<file path="src/rtl/mem_port_arbiter_if.sv">
// Request/response/memory bundle between the core ports, the arbiter and the unified memory.
interface mem_port_arbiter_if #(
    parameter int unsigned ADDR_WIDTH = 32,
    parameter int unsigned DATA_WIDTH = 32,
    parameter int unsigned MEM_DEPTH  = 32'h4000
);
    localparam int unsigned MEM_AW = $clog2(MEM_DEPTH) - 2;

    logic                  if_req_valid;
    logic                  if_req_ready;
    logic [ADDR_WIDTH-1:0] if_req_addr;
    logic                  if_flush;
    logic                  if_rsp_valid;
    logic [DATA_WIDTH-1:0] if_rsp_data;
    logic                  if_rsp_err;

    logic                  dm_req_valid;
    logic                  dm_req_ready;
    logic [ADDR_WIDTH-1:0] dm_req_addr;
    logic                  dm_req_we;
    logic [DATA_WIDTH-1:0] dm_req_wdata;
    logic [3:0]            dm_req_wstrb;
    logic                  dm_rsp_valid;
    logic [DATA_WIDTH-1:0] dm_rsp_data;
    logic                  dm_rsp_err;

    logic                  mem_en;
    logic [3:0]            mem_we;
    logic [MEM_AW-1:0]     mem_addr;
    logic [DATA_WIDTH-1:0] mem_wdata;
    logic [DATA_WIDTH-1:0] mem_rdata;

    // Arbiter side.
    modport slave (
        input  if_req_valid, if_req_addr, if_flush,
        output if_req_ready, if_rsp_valid, if_rsp_data, if_rsp_err,
        input  dm_req_valid, dm_req_addr, dm_req_we, dm_req_wdata, dm_req_wstrb,
        output dm_req_ready, dm_rsp_valid, dm_rsp_data, dm_rsp_err,
        output mem_en, mem_we, mem_addr, mem_wdata,
        input  mem_rdata
    );

    // Requester / memory side.
    modport master (
        output if_req_valid, if_req_addr, if_flush,
        input  if_req_ready, if_rsp_valid, if_rsp_data, if_rsp_err,
        output dm_req_valid, dm_req_addr, dm_req_we, dm_req_wdata, dm_req_wstrb,
        input  dm_req_ready, dm_rsp_valid, dm_rsp_data, dm_rsp_err,
        input  mem_en, mem_we, mem_addr, mem_wdata,
        output mem_rdata
    );
endinterface

</file>
<file path="src/rtl/mem_port_arbiter.sv">
// Fetch vs load/store arbiter for a single-ported unified memory with bounded fetch starvation.
module mem_port_arbiter #(
    parameter int unsigned ADDR_WIDTH   = 32,
    parameter int unsigned DATA_WIDTH   = 32,
    parameter int unsigned MEM_DEPTH    = 32'h4000,
    parameter int unsigned STARVE_LIMIT = 4
) (
    input  logic              clock,
    input  logic              reset_n,
    mem_port_arbiter_if.slave bus
);
    localparam int unsigned MEM_BITS = $clog2(MEM_DEPTH);
    localparam int unsigned CNT_W    = $clog2(STARVE_LIMIT + 1);

    typedef struct packed {
        logic valid;
        logic err;
        logic load;
    } rsp_t;

    logic [CNT_W-1:0] starve_q, starve_d;
    rsp_t             if_rsp_q, if_rsp_d;
    rsp_t             dm_rsp_q, dm_rsp_d;
    logic             force_if, if_gnt, dm_gnt, if_legal, dm_legal, if_vis, dm_vis;

    // Word aligned and inside the memory image.
    function automatic logic is_legal(input logic [ADDR_WIDTH-1:0] a);
        return (a[1:0] == 2'b00) && ((a >> MEM_BITS) == ADDR_WIDTH'(0));
    endfunction

    // Arbitration, starvation counter next state and memory drive.
    always_comb begin
        bus.if_req_ready = 1'b0;
        bus.dm_req_ready = 1'b0;
        bus.mem_en       = 1'b0;
        bus.mem_we       = 4'b0000;
        bus.mem_addr     = '0;
        bus.mem_wdata    = DATA_WIDTH'(0);
        starve_d         = starve_q;

        force_if = (starve_q == CNT_W'(STARVE_LIMIT));
        if_legal = is_legal(bus.if_req_addr);
        dm_legal = is_legal(bus.dm_req_addr);

        if (reset_n) begin
            bus.dm_req_ready = !(force_if && bus.if_req_valid);
            bus.if_req_ready = !bus.dm_req_valid || force_if;
        end
        if_gnt = bus.if_req_valid && bus.if_req_ready;
        dm_gnt = bus.dm_req_valid && bus.dm_req_ready;

        if (dm_gnt && dm_legal) begin
            bus.mem_en   = 1'b1;
            bus.mem_addr = bus.dm_req_addr[MEM_BITS-1:2];
            if (bus.dm_req_we) begin
                bus.mem_we    = bus.dm_req_wstrb;
                bus.mem_wdata = bus.dm_req_wdata;
            end
        end else if (if_gnt && if_legal) begin
            bus.mem_en   = 1'b1;
            bus.mem_addr = bus.if_req_addr[MEM_BITS-1:2];
        end

        if (if_gnt || !bus.if_req_valid) begin
            starve_d = '0;
        end else if (dm_gnt && !force_if) begin
            starve_d = starve_q + CNT_W'(1);
        end

        if_rsp_d.valid = if_gnt;
        if_rsp_d.err   = !if_legal;
        if_rsp_d.load  = 1'b1;
        dm_rsp_d.valid = dm_gnt;
        dm_rsp_d.err   = !dm_legal;
        dm_rsp_d.load  = !bus.dm_req_we;
    end

    // Response outputs: one cycle after grant, blanked by reset and fetch flush.
    always_comb begin
        if_vis           = reset_n && if_rsp_q.valid && !bus.if_flush;
        dm_vis           = reset_n && dm_rsp_q.valid;
        bus.if_rsp_valid = if_vis;
        bus.if_rsp_err   = if_vis && if_rsp_q.err;
        bus.if_rsp_data  = (if_vis && !if_rsp_q.err && if_rsp_q.load) ? bus.mem_rdata
                                                                      : DATA_WIDTH'(0);
        bus.dm_rsp_valid = dm_vis;
        bus.dm_rsp_err   = dm_vis && dm_rsp_q.err;
        bus.dm_rsp_data  = (dm_vis && !dm_rsp_q.err && dm_rsp_q.load) ? bus.mem_rdata
                                                                      : DATA_WIDTH'(0);
    end

    // State registers with synchronous active-low reset.
    always_ff @(posedge clock) begin
        if (!reset_n) begin
            starve_q <= '0;
            if_rsp_q <= '0;
            dm_rsp_q <= '0;
        end else begin
            starve_q <= starve_d;
            if_rsp_q <= if_rsp_d;
            dm_rsp_q <= dm_rsp_d;
        end
    end
endmodule
</file>
<file path="src/flat_wrapper.sv">
// flat-port wrapper written by rule: the top's interface ports become plain ports
module mem_port_arbiter_flat 
#(
    parameter int unsigned ADDR_WIDTH   = 32,
    parameter int unsigned DATA_WIDTH   = 32,
    parameter int unsigned MEM_DEPTH    = 32'h4000,
    parameter int unsigned STARVE_LIMIT = 4
)
  (clock, reset_n, bus_if_req_valid, bus_if_req_addr, bus_if_flush, bus_if_req_ready, bus_if_rsp_valid, bus_if_rsp_data, bus_if_rsp_err, bus_dm_req_valid, bus_dm_req_addr, bus_dm_req_we, bus_dm_req_wdata, bus_dm_req_wstrb, bus_dm_req_ready, bus_dm_rsp_valid, bus_dm_rsp_data, bus_dm_rsp_err, bus_mem_en, bus_mem_we, bus_mem_addr, bus_mem_wdata, bus_mem_rdata);
  mem_port_arbiter_if #(.ADDR_WIDTH(ADDR_WIDTH), .DATA_WIDTH(DATA_WIDTH), .MEM_DEPTH(MEM_DEPTH)) bus_i ();
  input  logic clock;
  input  logic reset_n;
  input wire logic [$bits(bus_i.if_req_valid)-1:0] bus_if_req_valid;
  input wire logic [$bits(bus_i.if_req_addr)-1:0] bus_if_req_addr;
  input wire logic [$bits(bus_i.if_flush)-1:0] bus_if_flush;
  output wire logic [$bits(bus_i.if_req_ready)-1:0] bus_if_req_ready;
  output wire logic [$bits(bus_i.if_rsp_valid)-1:0] bus_if_rsp_valid;
  output wire logic [$bits(bus_i.if_rsp_data)-1:0] bus_if_rsp_data;
  output wire logic [$bits(bus_i.if_rsp_err)-1:0] bus_if_rsp_err;
  input wire logic [$bits(bus_i.dm_req_valid)-1:0] bus_dm_req_valid;
  input wire logic [$bits(bus_i.dm_req_addr)-1:0] bus_dm_req_addr;
  input wire logic [$bits(bus_i.dm_req_we)-1:0] bus_dm_req_we;
  input wire logic [$bits(bus_i.dm_req_wdata)-1:0] bus_dm_req_wdata;
  input wire logic [$bits(bus_i.dm_req_wstrb)-1:0] bus_dm_req_wstrb;
  output wire logic [$bits(bus_i.dm_req_ready)-1:0] bus_dm_req_ready;
  output wire logic [$bits(bus_i.dm_rsp_valid)-1:0] bus_dm_rsp_valid;
  output wire logic [$bits(bus_i.dm_rsp_data)-1:0] bus_dm_rsp_data;
  output wire logic [$bits(bus_i.dm_rsp_err)-1:0] bus_dm_rsp_err;
  output wire logic [$bits(bus_i.mem_en)-1:0] bus_mem_en;
  output wire logic [$bits(bus_i.mem_we)-1:0] bus_mem_we;
  output wire logic [$bits(bus_i.mem_addr)-1:0] bus_mem_addr;
  output wire logic [$bits(bus_i.mem_wdata)-1:0] bus_mem_wdata;
  input wire logic [$bits(bus_i.mem_rdata)-1:0] bus_mem_rdata;
  assign bus_i.if_req_valid = bus_if_req_valid;
  assign bus_i.if_req_addr = bus_if_req_addr;
  assign bus_i.if_flush = bus_if_flush;
  assign bus_if_req_ready = bus_i.if_req_ready;
  assign bus_if_rsp_valid = bus_i.if_rsp_valid;
  assign bus_if_rsp_data = bus_i.if_rsp_data;
  assign bus_if_rsp_err = bus_i.if_rsp_err;
  assign bus_i.dm_req_valid = bus_dm_req_valid;
  assign bus_i.dm_req_addr = bus_dm_req_addr;
  assign bus_i.dm_req_we = bus_dm_req_we;
  assign bus_i.dm_req_wdata = bus_dm_req_wdata;
  assign bus_i.dm_req_wstrb = bus_dm_req_wstrb;
  assign bus_dm_req_ready = bus_i.dm_req_ready;
  assign bus_dm_rsp_valid = bus_i.dm_rsp_valid;
  assign bus_dm_rsp_data = bus_i.dm_rsp_data;
  assign bus_dm_rsp_err = bus_i.dm_rsp_err;
  assign bus_mem_en = bus_i.mem_en;
  assign bus_mem_we = bus_i.mem_we;
  assign bus_mem_addr = bus_i.mem_addr;
  assign bus_mem_wdata = bus_i.mem_wdata;
  assign bus_i.mem_rdata = bus_mem_rdata;
  mem_port_arbiter #(.ADDR_WIDTH(ADDR_WIDTH), .DATA_WIDTH(DATA_WIDTH), .MEM_DEPTH(MEM_DEPTH), .STARVE_LIMIT(STARVE_LIMIT)) u_core (.clock(clock), .reset_n(reset_n), .bus(bus_i));
endmodule
</file>
<file path="config.mk">
export PLATFORM = ihp-sg13g2
export DESIGN_NAME = mem_port_arbiter_flat
export DESIGN_NICKNAME = d
export VERILOG_FILES = /design/src/rtl/mem_port_arbiter_if.sv /design/src/rtl/mem_port_arbiter.sv /design/src/flat_wrapper.sv
export SDC_FILE = /design/constraint.sdc
export NUM_CORES = 1
export LEC_CHECK = 0
export BUFFER_PORTS_ARGS = -buffer_cell sg13g2_buf_4
export CAP_MARGIN = 20
export CORE_ASPECT_RATIO = 0.8
export CORE_MARGIN = 20
export CORE_UTILIZATION = 33
export CTS_BUF_LIST = sg13g2_buf_8
export CTS_CLUSTER_SIZE = 6
export DETAILED_ROUTE_END_ITERATION = 10
export GPL_TIMING_DRIVEN = 0
export MAX_ROUTING_LAYER = Metal4
export PLACE_DENSITY = 0.87
export SETUP_SLACK_MARGIN = 0.15
export SLEW_MARGIN = 0
export SYNTH_ARGS = -nofsm -noshare
export SYNTH_HDL_FRONTEND = slang
export SYNTH_SLANG_ARGS = --single-unit
</file>
<file path="constraint.sdc">
create_clock -name clock -period 1.25 [get_ports clock]
set_input_delay 0.0625 -clock clock [delete_from_list [all_inputs] [get_ports clock]]
set_output_delay 0.0625 -clock clock [all_outputs]
set_load 0.01 [all_outputs]
</file>
==> impl_metrics.toml, run 1 <==
[status]
status = "did not finish"
stop_stage = "global routing (5_1_grt)"
stop_error = "[ERROR DPL-0038] Utilization greater than 100%, impossible to legalize"

[timing]
grt-worst-endpoint = "bus_mem_addr[4]"
worst_endpoint_kind = "primary output"

[floorplanning]
fp.dieH_um = 120
die_w_um = 140
initial_core_util = 0.352
io_pins = 257
rows = 20

[clocking]
cts_buffer_depth = 2
htree_levels = 1
ctsHoldBuffers = 0
cts_buffers = 3
clock-sinks = 9
root_buffer = "buf_8"

[synthesis]
synthDistinctLibCells = 22
syn_area_per_cell_um2 = 12.1
synth_cells = 219
synth_common_cells = "72 x and2_1, 39 x and3_1, 25 x nand4_1"
syn_area_um2 = 2660
yosysMostFrequentCell = "and2_1"
yosysWarnings = 1
synth_top_area_cell = "and2_1"
synth_ff_type = "dfrbpq_1"
synth_top_cell_area_share = 0.246
ys_seq_elements = 9
ys_seq_area_frac = 0.166
yosys-top-cells-area = "and2_1 25%, and3_1 19%, dfrbpq_1 17%"

[placed_design]
place.gp.congestion = 0.825
dp_hpwl_um = 15100
io_buffers = 255

[global_route]
grt_max_degree = 9
stage by stage:
| step | cell area [um2] | std cells | utilization | setup slack [ns] | TNS, ns |
|---|---|---|---|---|---|
| floorplan | 2710 | 227 | - | 0.277 | 0 |
| global placement | 6420 | 482 | 0.850 | 0.0683 | 0 |
| detailed placement | 6570 | 503 | 0.870 | -0.440 | -13.25 |
| CTS | 7370 | 537 | 0.976 | 0.0587 | 0 |
cell families after synthesis:
group / after synthesis / synth area share
simple gates: 165 / 0.647
buf+inv: 25 / 0.117
compound gates: 18 / 0.0615
flops: 9 / 0.166
xor+xnor: 1 / 0.00546
other cells: 1 / 0.00273
timing repair:
item | in CTS
setup endpoints to repair | 104
gates resized for setup | 73
setup buffers | 30
pin swaps | 52
==> inputs of run 2 (changes only) <==
Settings changed: CORE_ASPECT_RATIO 0.8 to default, CORE_UTILIZATION 33 to 25, CTS_BUF_LIST sg13g2_buf_8 to default, CTS_CLUSTER_SIZE 6 to default, MAX_ROUTING_LAYER Metal4 to default, PLACE_DENSITY 0.87 to default, PLACE_DENSITY_LB_ADDON from default to 0.15, SETUP_SLACK_MARGIN 0.15 to default.
==> impl_metrics.toml, run 2 <==
[final_layout]
finalInstanceArea_um2 = 7270
final_common_cell = "buf_4"
instances_no_fill = 536
final_net_count = 675
areaGrowthSynthToFinish_pct = 174
largestRegisters = "u_core.dm_rsp_q: 3 flops, u_core.if_rsp_q: 3 flops, u_core.starve_q: 3 flops"
antenna_cells = 0
mostFrequentLayoutCells = "245 x buf_4, 72 x and2_1, 46 x buf_1"
layout-drive-gt1-share = 0.554
final_core_util = 0.720

[synthesis]
ys_seq_elements = 9
yosysWarnings = 1
synth_top_area_cell = "and2_1"
syn_area_per_cell_um2 = 12.1
ys_seq_area_frac = 0.166
synth_common_cells = "72 x and2_1, 39 x and3_1, 25 x nand4_1"
synth_ff_type = "dfrbpq_1"
synth_top_cell_area_share = 0.246
yosysMostFrequentCell = "and2_1"
muxShareOfSynthArea = 0
syn_area_um2 = 2660
synth_cells = 219
yosys.area_share.simple = 0.647
yosys-top-cells-area = "and2_1 25%, and3_1 19%, dfrbpq_1 17%"
synth_compound_area_frac = 0.0615
synthXorXnorAreaFrac = 0.00546
synthDistinctLibCells = 22
synth_comb_area_leader = "simple AND/OR/NAND/NOR gates"

[setup_path]
r2r_start = "u_core.starve_q[1]"
cp_top_family = "buffers and inverters"
r2r_slack_ns = 0.02
critical_path_arrival_ns = 1.24
required_ns = 1.19
r2r_end = "u_core.starve_q[2]"
cp-end-kind = "output port"
crit_top_cell = "buf_16"
worst-setup-path-type = "register to output port"
worstPathMaxFanout = 8
start_kind = "register"
rr_worst_depth = 13
cpPeakStageDelay_ns = 0.19
slowest_stage = "dfrbpq_2"
path_buf_inv = 6
path_cells = "buf_2, nor2b_2, a21oi_2, and3_1, buf_8, buf_16, buf_16, buf_16, and3_1, buf_4"

[pwr]
ir_drop_uv = 1270
power_density_nw_per_um2 = 124
leakagePower_nw = 275
switching_power_mw = 0.167
seq_power_share = 0.444
p_int_mw = 0.737
swShare = 0.185
p_comb_frac = 0.391
p_clk_frac = 0.165

[status]
violations = "setup timing"
status = "complete, but fails checks"

[floorplanning]
fp.dieH_um = 143
initial_core_util = 0.263
die_w_um = 143
io_pins = 257
rows = 26
core-area_um2 = 10100
tapCellCount = 0
die_area_um2 = 20500

[placed_design]
io_buffers = 255
place.gp.congestion = 0.676
dpl_cell_area_um2 = 6570
dp_slack_ns = -0.478
dp_hpwl_um = 14300
placedCellCount = 503

[timing]
clock.fmax_mhz = 766
setup_viol = 29
rsz0062_at_grt = "yes"
finalWorstSetupSlack_ns = -0.0560
period_needed_ns = 1.31
finalClockSkew_ns = 0.00272
slew_headroom = 0.911
worstMarginPinSlew_ns = 0.222
drv_fanout = 0
drv_slew = 0
fin_crit_sh = 1.04
hold_violations = 0
timing.hold.ws_ns = 0.00557

[clocking]
path_clk_slew_ns = 0.04
htree_levels = 1
cts_buffer_depth = 2
clock_latency_ns = 0.16
cts_tree = "built"
ctsHoldBuffers = 0
root_buffer = "buf_4"
clock-sinks = 9
cts_buffers = 3

[global_route]
grt_max_degree = 9
track_usage = 0.101
antenna_found_initial = 0
grt_pass1_vias = 2770
grt_overflow = 0
grt_pass1_wl_um = 22000

[min_path]
min_path_type = "input pin to register"
min_path_cells = 1
min_from = "reset_n"
holdPathEnd = "u_core.if_rsp_q[0]"

[detailed_routing]
drt_pass1_iterations = 4
drt-total-wl_um = 16300
drtIter0Drc = 87
ant_nets = 0
wire_per_inst_um = 30.4
drc_errors = 0
vias = 2661
viasPerCell = 4.96

[flow_run]
max-cap-violations = 0
-- run 2: cell families (layout without fill, tap and decap cells) --
logic type             count (synthesis)  after routing
AND/OR/NAND/NOR                      165            165
buffers and inverters                 25            334
AO/OA/AOI/OAI                         18             18
flip-flops                             9              9
other                                  1              9
XOR/XNOR                               1              1
-- run 2: worst max path at each step --
stage / to / depth (start not counted) / startpoint / slack, ns
floorplan: bus_mem_wdata[10] / 6 / u_core.starve_q[0] / 0.28
global placement: bus_mem_addr[9] / 6 / u_core.starve_q[1] / 0.06
detailed placement: bus_mem_wdata[10] / 9 / u_core.starve_q[0] / -0.48
CTS: bus_mem_wdata[17] / 9 / u_core.starve_q[2] / -0.02
global route: bus_mem_wdata[20] / 10 / u_core.starve_q[1] / -0.12
finish: bus_mem_wdata[20] / 10 / u_core.starve_q[1] / -0.06
-- run 2: final cells by class --
class | count | area, um2
Buffer | 23 | 305
Clock buffer | 3 | 43.5
Clock inverter | 1 | 5.44
Fill cell | 478 | 2830
Inverter | 2 | 10.9
Multi-Input combinational cell | 184 | 1960
Sequential cell | 9 | 446
Tie cell | 9 | 65.3
Timing Repair Buffer | 305 | 4430
-- run 2: worst register-to-register path: cells and delay by family (launching register included) --
| family | cells | stage delay (ns) |
|---|---|---|
| flops | 1 | 0.19 |
| buf+inv | 10 | 0.68 |
| simple gates | 3 | 0.24 |
-- run 2: metal layers --
layer   global-route usage  share of wire  wire, um
Metal2               0.244           0.51      8290
Metal5                   0              0         0
Metal3               0.166           0.47      7650
Metal4             0.00370          0.022       364
-- run 2: power groups by stage --
| stage | clock, mW | combinational (mW) | sequential [mW] |
|---|---|---|---|
| global placement | 0 | 0.312 | 0.404 |
| finish | 0.149 | 0.353 | 0.401 |
| detailed placement | 0 | 0.327 | 0.405 |
| floorplan | 0 | 0.0498 | 0.404 |
| CTS | 0.153 | 0.341 | 0.401 |
| global route | 0.162 | 0.373 | 0.401 |
-- run 2: what timing repair did --
action,in CTS,in global routing
pin swaps,9,28
resized for setup,35,29
cloned,0,0
setup buffers,22,8
endpoints found under the setup margin,74,92
-- run 2: metrics by stage --
step | TNS [ns] | power [mW]
2_1_floorplan | 0 | 0.454
3_3_place_gp | 0 | 0.716
3_5_place_dp | -14.49 | 0.731
4_1_cts | -0.347 | 0.895
5_1_grt | -3.14 | 0.937
6_report | -0.812 | 0.904
No activity file was read; power rests on OpenSTA's default activity.
==> inputs of run 3 (changes only) <==
Settings changed: BUFFER_PORTS_ARGS -buffer_cell sg13g2_buf_4 to -buffer_cell sg13g2_buf_2, SLEW_MARGIN 0 to 40.
==> impl_metrics.toml, run 3 (synthesis results as in run 2) <==
[status]
status = "complete, but fails checks"
violations = "setup timing"

[final_layout]
final_net_count = 672
mostFrequentLayoutCells = "269 x buf_2, 72 x and2_1, 44 x buf_1"
antenna_cells = 0
largestRegisters = "u_core.dm_rsp_q: 3 flops, u_core.if_rsp_q: 3 flops, u_core.starve_q: 3 flops"
layout-drive-gt1-share = 0.553
final_common_cell = "buf_2"
areaGrowthSynthToFinish_pct = 114
final_core_util = 0.564
fillers = 615

[detailed_routing]
viasPerCell = 4.86
ant_nets = 0
drt_pass1_iterations = 4
vias = 2591
drtIter0Drc = 125
wire_per_inst_um = 27.5
drc_errors = 0
drt-total-wl_um = 14600

[timing]
period_needed_ns = 1.30
worstMarginPinSlew_ns = 0.237
hold_violations = 0
setup_viol = 7
clock.fmax_mhz = 770
drv_fanout = 0
rsz0062_at_grt = "yes"
drv_slew = 0
finalWorstSetupSlack_ns = -0.0485
slew_headroom = 0.906
finalClockSkew_ns = 0.00403
fin_crit_sh = 1.04

[pwr]
power_mw = 0.803
power_density_nw_per_um2 = 141
ir_drop_uv = 1290
leakagePower_nw = 318

[setup_path]
required_ns = 1.19
path_buf_inv = 4
cpPeakStageDelay_ns = 0.20
worst-setup-path-type = "register to output port"
cp-end-kind = "output port"
critical_path_arrival_ns = 1.24
r2r_start = "u_core.starve_q[1]"
r2r_slack_ns = 0.01
r2r_end = "u_core.starve_q[2]"
cp_top_family = "buffers and inverters"
start_kind = "register"
rr_worst_depth = 13
path_cells = "nand2b_1, buf_1, o21ai_1, buf_2, buf_8, nand4_1, o21ai_1, buf_2"
worstPathMaxFanout = 8
slowest_stage = "dfrbpq_2"

[clocking]
clock_latency_ns = 0.17
htree_levels = 1
path_clk_slew_ns = 0.04
clock-sinks = 9
root_buffer = "buf_4"
ctsHoldBuffers = 0
cts_tree = "built"
cts_buffers = 3
cts_buffer_depth = 2

[global_route]
antenna_found_initial = 0
grt_pass1_vias = 2613
grt_pass1_wl_um = 19600
grt_max_degree = 9
grt_overflow = 0
track_usage = 0.0884

[placed_design]
dp_hpwl_um = 12800
place.gp.congestion = 0.674
dp_slack_ns = -0.433
io_buffers = 255

[floorplanning]
die_area_um2 = 20500
core-area_um2 = 10100
io_pins = 257
fp.dieH_um = 143
initial_core_util = 0.263
rows = 26
die_w_um = 143
tapCellCount = 0

[min_path]
min_path_type = "input pin to register"
min_path_cells = 1
min_from = "reset_n"
holdPathEnd = "u_core.if_rsp_q[0]"

[flow_run]
max-cap-violations = 0
run 3: cell count changes in the layout (fill, tap and decap cells not counted), sizes merged:
cell | previous run | this run
buf | 331 | 328
run 3: repair_timing:
| item | in CTS | in global routing |
|---|---|---|
| setup buffers | 18 | 9 |
| setup endpoints to repair | 73 | 79 |
| gates resized for setup | 25 | 21 |
| pin swaps | 6 | 46 |
run 3: cell type report:
cell class | count | area (um2) | share of cell area
tie | 9 | 65.3 | 0.0115
clock buffer | 3 | 43.5 | 0.00765
sequential | 9 | 446 | 0.0784
inverter | 2 | 10.9 | 0.00191
clock inverter | 1 | 5.44 | 0.000956
timing repair buffer | 302 | 2880 | 0.506
multi-input combinational | 184 | 1940 | 0.340
buffer | 23 | 307 | 0.0538
run 3: routing by layer:
metal | part of all wire | vias to the layer above | wire length [um] | global-route usage
Metal5 | 0 | - | 0 | 0
Metal4 | 0.012 | 0 | 171 | 0
Metal3 | 0.48 | 40 | 7060 | 0.150
Metal2 | 0.51 | 1154 | 7400 | 0.211
Metal1 | - | 1397 | - | -
run 3: worst max path at each step:
stage          cells past startpoint               start           endpoint  slack [ns]
5_1_grt                            8  u_core.starve_q[1]    bus_mem_addr[5]       -0.14
3_5_place_dp                       9  u_core.starve_q[0]   bus_mem_wdata[5]       -0.43
2_1_floorplan                      6  u_core.starve_q[0]  bus_mem_wdata[10]        0.28
4_1_cts                            8  u_core.starve_q[2]    bus_mem_addr[5]       -0.02
3_3_place_gp                       7  u_core.starve_q[0]   bus_mem_wdata[9]        0.06
6_report                           8  u_core.starve_q[1]    bus_mem_addr[5]       -0.05
run 3: worst register-to-register path, stage by stage (launching register included):
cell and delay, ns:
dfrbpq_2 0.20, nand2b_1 0.10, buf_1 0.08, buf_1 0.07, buf_2 0.07, buf_1 0.06, buf_1 0.06, buf_1 0.07
buf_1 0.06, buf_1 0.06, buf_1 0.06, buf_1 0.07, and3_1 0.09, nor3_2 0.08
run 3: power breakdown:
group	internal [mW]	total, mW	switching [mW]
clock	0.0902	0.152	0.0619
combinational	0.149	0.249	0.0999
sequential	0.398	0.401	0.00288
total	0.638	0.803	0.165
run 3: per-stage QoR:
| stage | cells | TNS (ns) | hold WS, ns | instance area (um2) |
|---|---|---|---|---|
| 2_1_floorplan | 227 | 0 | 0.0947 | 2710 |
| 3_3_place_gp | 482 | 0 | 0.197 | 5030 |
| 3_5_place_dp | 503 | -13.26 | 0.198 | 5180 |
| 4_1_cts | 525 | -0.0162 | 0.0206 | 5500 |
| 5_1_grt | 533 | -2.38 | 0.0357 | 5700 |
| 6_report | 533 | -0.115 | 0.0328 | 5700 |
==> inputs of run 4 (changes only) <==
Settings changed: ABC_AREA from default to 1.
==> impl_metrics.toml, run 4 <==
[clocking]
path_clk_slew_ns = 0.04
cts_buffers = 3
htree_levels = 1
ctsHoldBuffers = 0
cts_tree = "built"
clock-sinks = 9
clock_latency_ns = 0.16
cts_buffer_depth = 2
root_buffer = "buf_4"

[detailed_routing]
drt-total-wl_um = 12900
ant_nets = 0
drc_errors = 0
drtIter0Drc = 88
drt_pass1_iterations = 4
wire_per_inst_um = 23.1
vias = 2418
viasPerCell = 4.33

[floorplanning]
tapCellCount = 0
fp.dieH_um = 141
die_area_um2 = 20000
die_w_um = 141
io_pins = 257
core-area_um2 = 9910
rows = 26
initial_core_util = 0.259

[global_route]
grt_overflow = 0
grt_pass1_wl_um = 17200
busiest_layer = "Metal2"
track_usage = 0.0799
use_metal3 = 0.135
grt_pass1_vias = 2365
grt_max_degree = 9
use_metal4 = 0
antenna_found_initial = 0
grt_use_metal2 = 0.191

[setup_path]
required_ns = 1.19
start_kind = "register"
critical_path_arrival_ns = 1.14
worstPathMaxFanout = 8
rr_worst_depth = 6
cp-end-kind = "output port"
worst-setup-path-type = "register to output port"

[synthesis]
muxShareOfSynthArea = 0
yosysWarnings = 1
synthXorXnorAreaFrac = 0.00565
syn_area_um2 = 2570
synth_common_cells = "95 x nor2_1, 40 x inv_1, 33 x nor2b_2"
ys_seq_area_frac = 0.172
synth_top_area_cell = "nor2_1"
synthDistinctLibCells = 18
yosys-top-cells-area = "nor2_1 27%, dfrbpq_1 17%, nor2b_2 16%"
synth_comb_area_leader = "simple AND/OR/NAND/NOR gates"
syn_area_per_cell_um2 = 9.62
yosysMostFrequentCell = "nor2_1"
synth_compound_area_frac = 0
yosys.area_share.simple = 0.667
synth_top_cell_area_share = 0.268
synth_cells = 267
ys_seq_elements = 9
synth_ff_type = "dfrbpq_1"

[timing]
setup_viol = 0
rsz0062_at_grt = "yes"
slew_headroom = 0.935
fin_crit_sh = 0.966
finalClockSkew_ns = 0.000337
drv_fanout = 0
drv_slew = 0
period_needed_ns = 1.21
hold_violations = 0
timing.hold.ws_ns = 0.0254
clock.fmax_mhz = 828
worstMarginPinSlew_ns = 0.163

[min_path]
min_path_cells = 2
min_path_type = "input pin to register"

[placed_design]
io_buffers = 256
dp_hpwl_um = 11700
placedCellCount = 545
place.gp.congestion = 0.638

[pwr]
p_comb_frac = 0.319
ir_drop_uv = 1140
p_clk_frac = 0.187
p_int_mw = 0.662
seq_power_share = 0.494
power_density_nw_per_um2 = 149
swShare = 0.182
switching_power_mw = 0.147
leakagePower_nw = 319

[final_layout]
instances_no_fill = 558
final_common_cell = "buf_2"
seqCellArea_um2 = 445
largestRegisters = "u_core.dm_rsp_q: 3 flops, u_core.if_rsp_q: 3 flops, u_core.starve_q: 3 flops"
layout-drive-gt1-share = 0.573
areaGrowthSynthToFinish_pct = 111
final_net_count = 697
antenna_cells = 0
fillers = 623
mostFrequentLayoutCells = "269 x buf_2, 95 x nor2_1, 41 x inv_1"
multi_input_area_um2 = 1730

[flow_run]
max-cap-violations = 0

[status]
status = "finished, final reports clean"
==> run 4: final timing paths <==
path                 startpoint                 end  slack [ns]
min               bus_dm_req_we  u_core.dm_rsp_q[0]        0.03
min reg2reg  u_core.starve_q[0]  u_core.starve_q[0]        0.27
max          u_core.starve_q[0]   bus_mem_wdata[10]        0.04
max reg2reg  u_core.starve_q[1]  u_core.dm_rsp_q[2]        0.51
==> run 4: repair_timing <==
action,CTS,global route
setup buffers,3,6
endpoints found under the setup margin,43,60
pin swaps,1,2
resized for setup,18,20
==> run 4: cell type report <==
class | count | area share
Clock inverter | 1 | 0.00100
Tie cell | 9 | 0.0120
Multi-Input combinational cell | 201 | 0.320
Timing Repair Buffer | 279 | 0.493
Clock buffer | 3 | 0.00802
Buffer | 16 | 0.0448
Inverter | 40 | 0.0401
Sequential cell | 9 | 0.0819
==> run 4: layer usage <==
layer   vias to the layer above  wire [um]
Metal1                     1359          -
Metal2                     1027       6360
Metal3                       32       6300
Metal4                        0        243
Metal5                        -          0
==> run 4: critical path, cell delays in order (launching register included) <==
cell      delay (ns)
dfrbpq_2        0.20
nor2_2          0.04
nand3_1         0.04
nand2_2         0.06
nor2b_2         0.07
nand3_1         0.10
buf_4           0.11
buf_16          0.08
buf_16          0.07
buf_16          0.07
nor2b_2         0.05
buf_2           0.09
==> run 4: through the flow <==
stage | instance area, um2 | setup WS, ns | power [mW] | utilization | setup TNS [ns]
after global routing | 5430 | -0.0534 | 0.842 | 0.548 | -1.34
after CTS | 5200 | 0.00104 | 0.812 | 0.525 | 0
after floorplan | 2630 | 0.392 | 0.493 | - | 0
after detailed placement | 5050 | -0.193 | 0.655 | 0.510 | -4.40
final | 5430 | 0.0429 | 0.809 | 0.548 | 0
after global placement | 4950 | 0.197 | 0.646 | 0.500 | 0
==> run 4: power by group through the flow <==
| stage | clock network, mW | logic [mW] | registers [mW] |
|---|---|---|---|
| floorplan | 0 | 0.0903 | 0.402 |
| global placement | 0 | 0.243 | 0.403 |
| detailed placement | 0 | 0.252 | 0.403 |
| CTS | 0.158 | 0.255 | 0.400 |
| global route | 0.164 | 0.278 | 0.400 |
| finish | 0.151 | 0.258 | 0.400 |
==> run 4: cell families after synthesis <==
group,after synthesis
xor gates and xnor gates,1
buffers and inverters,56
DFF,9
other,1
and+or+nand+nor,200
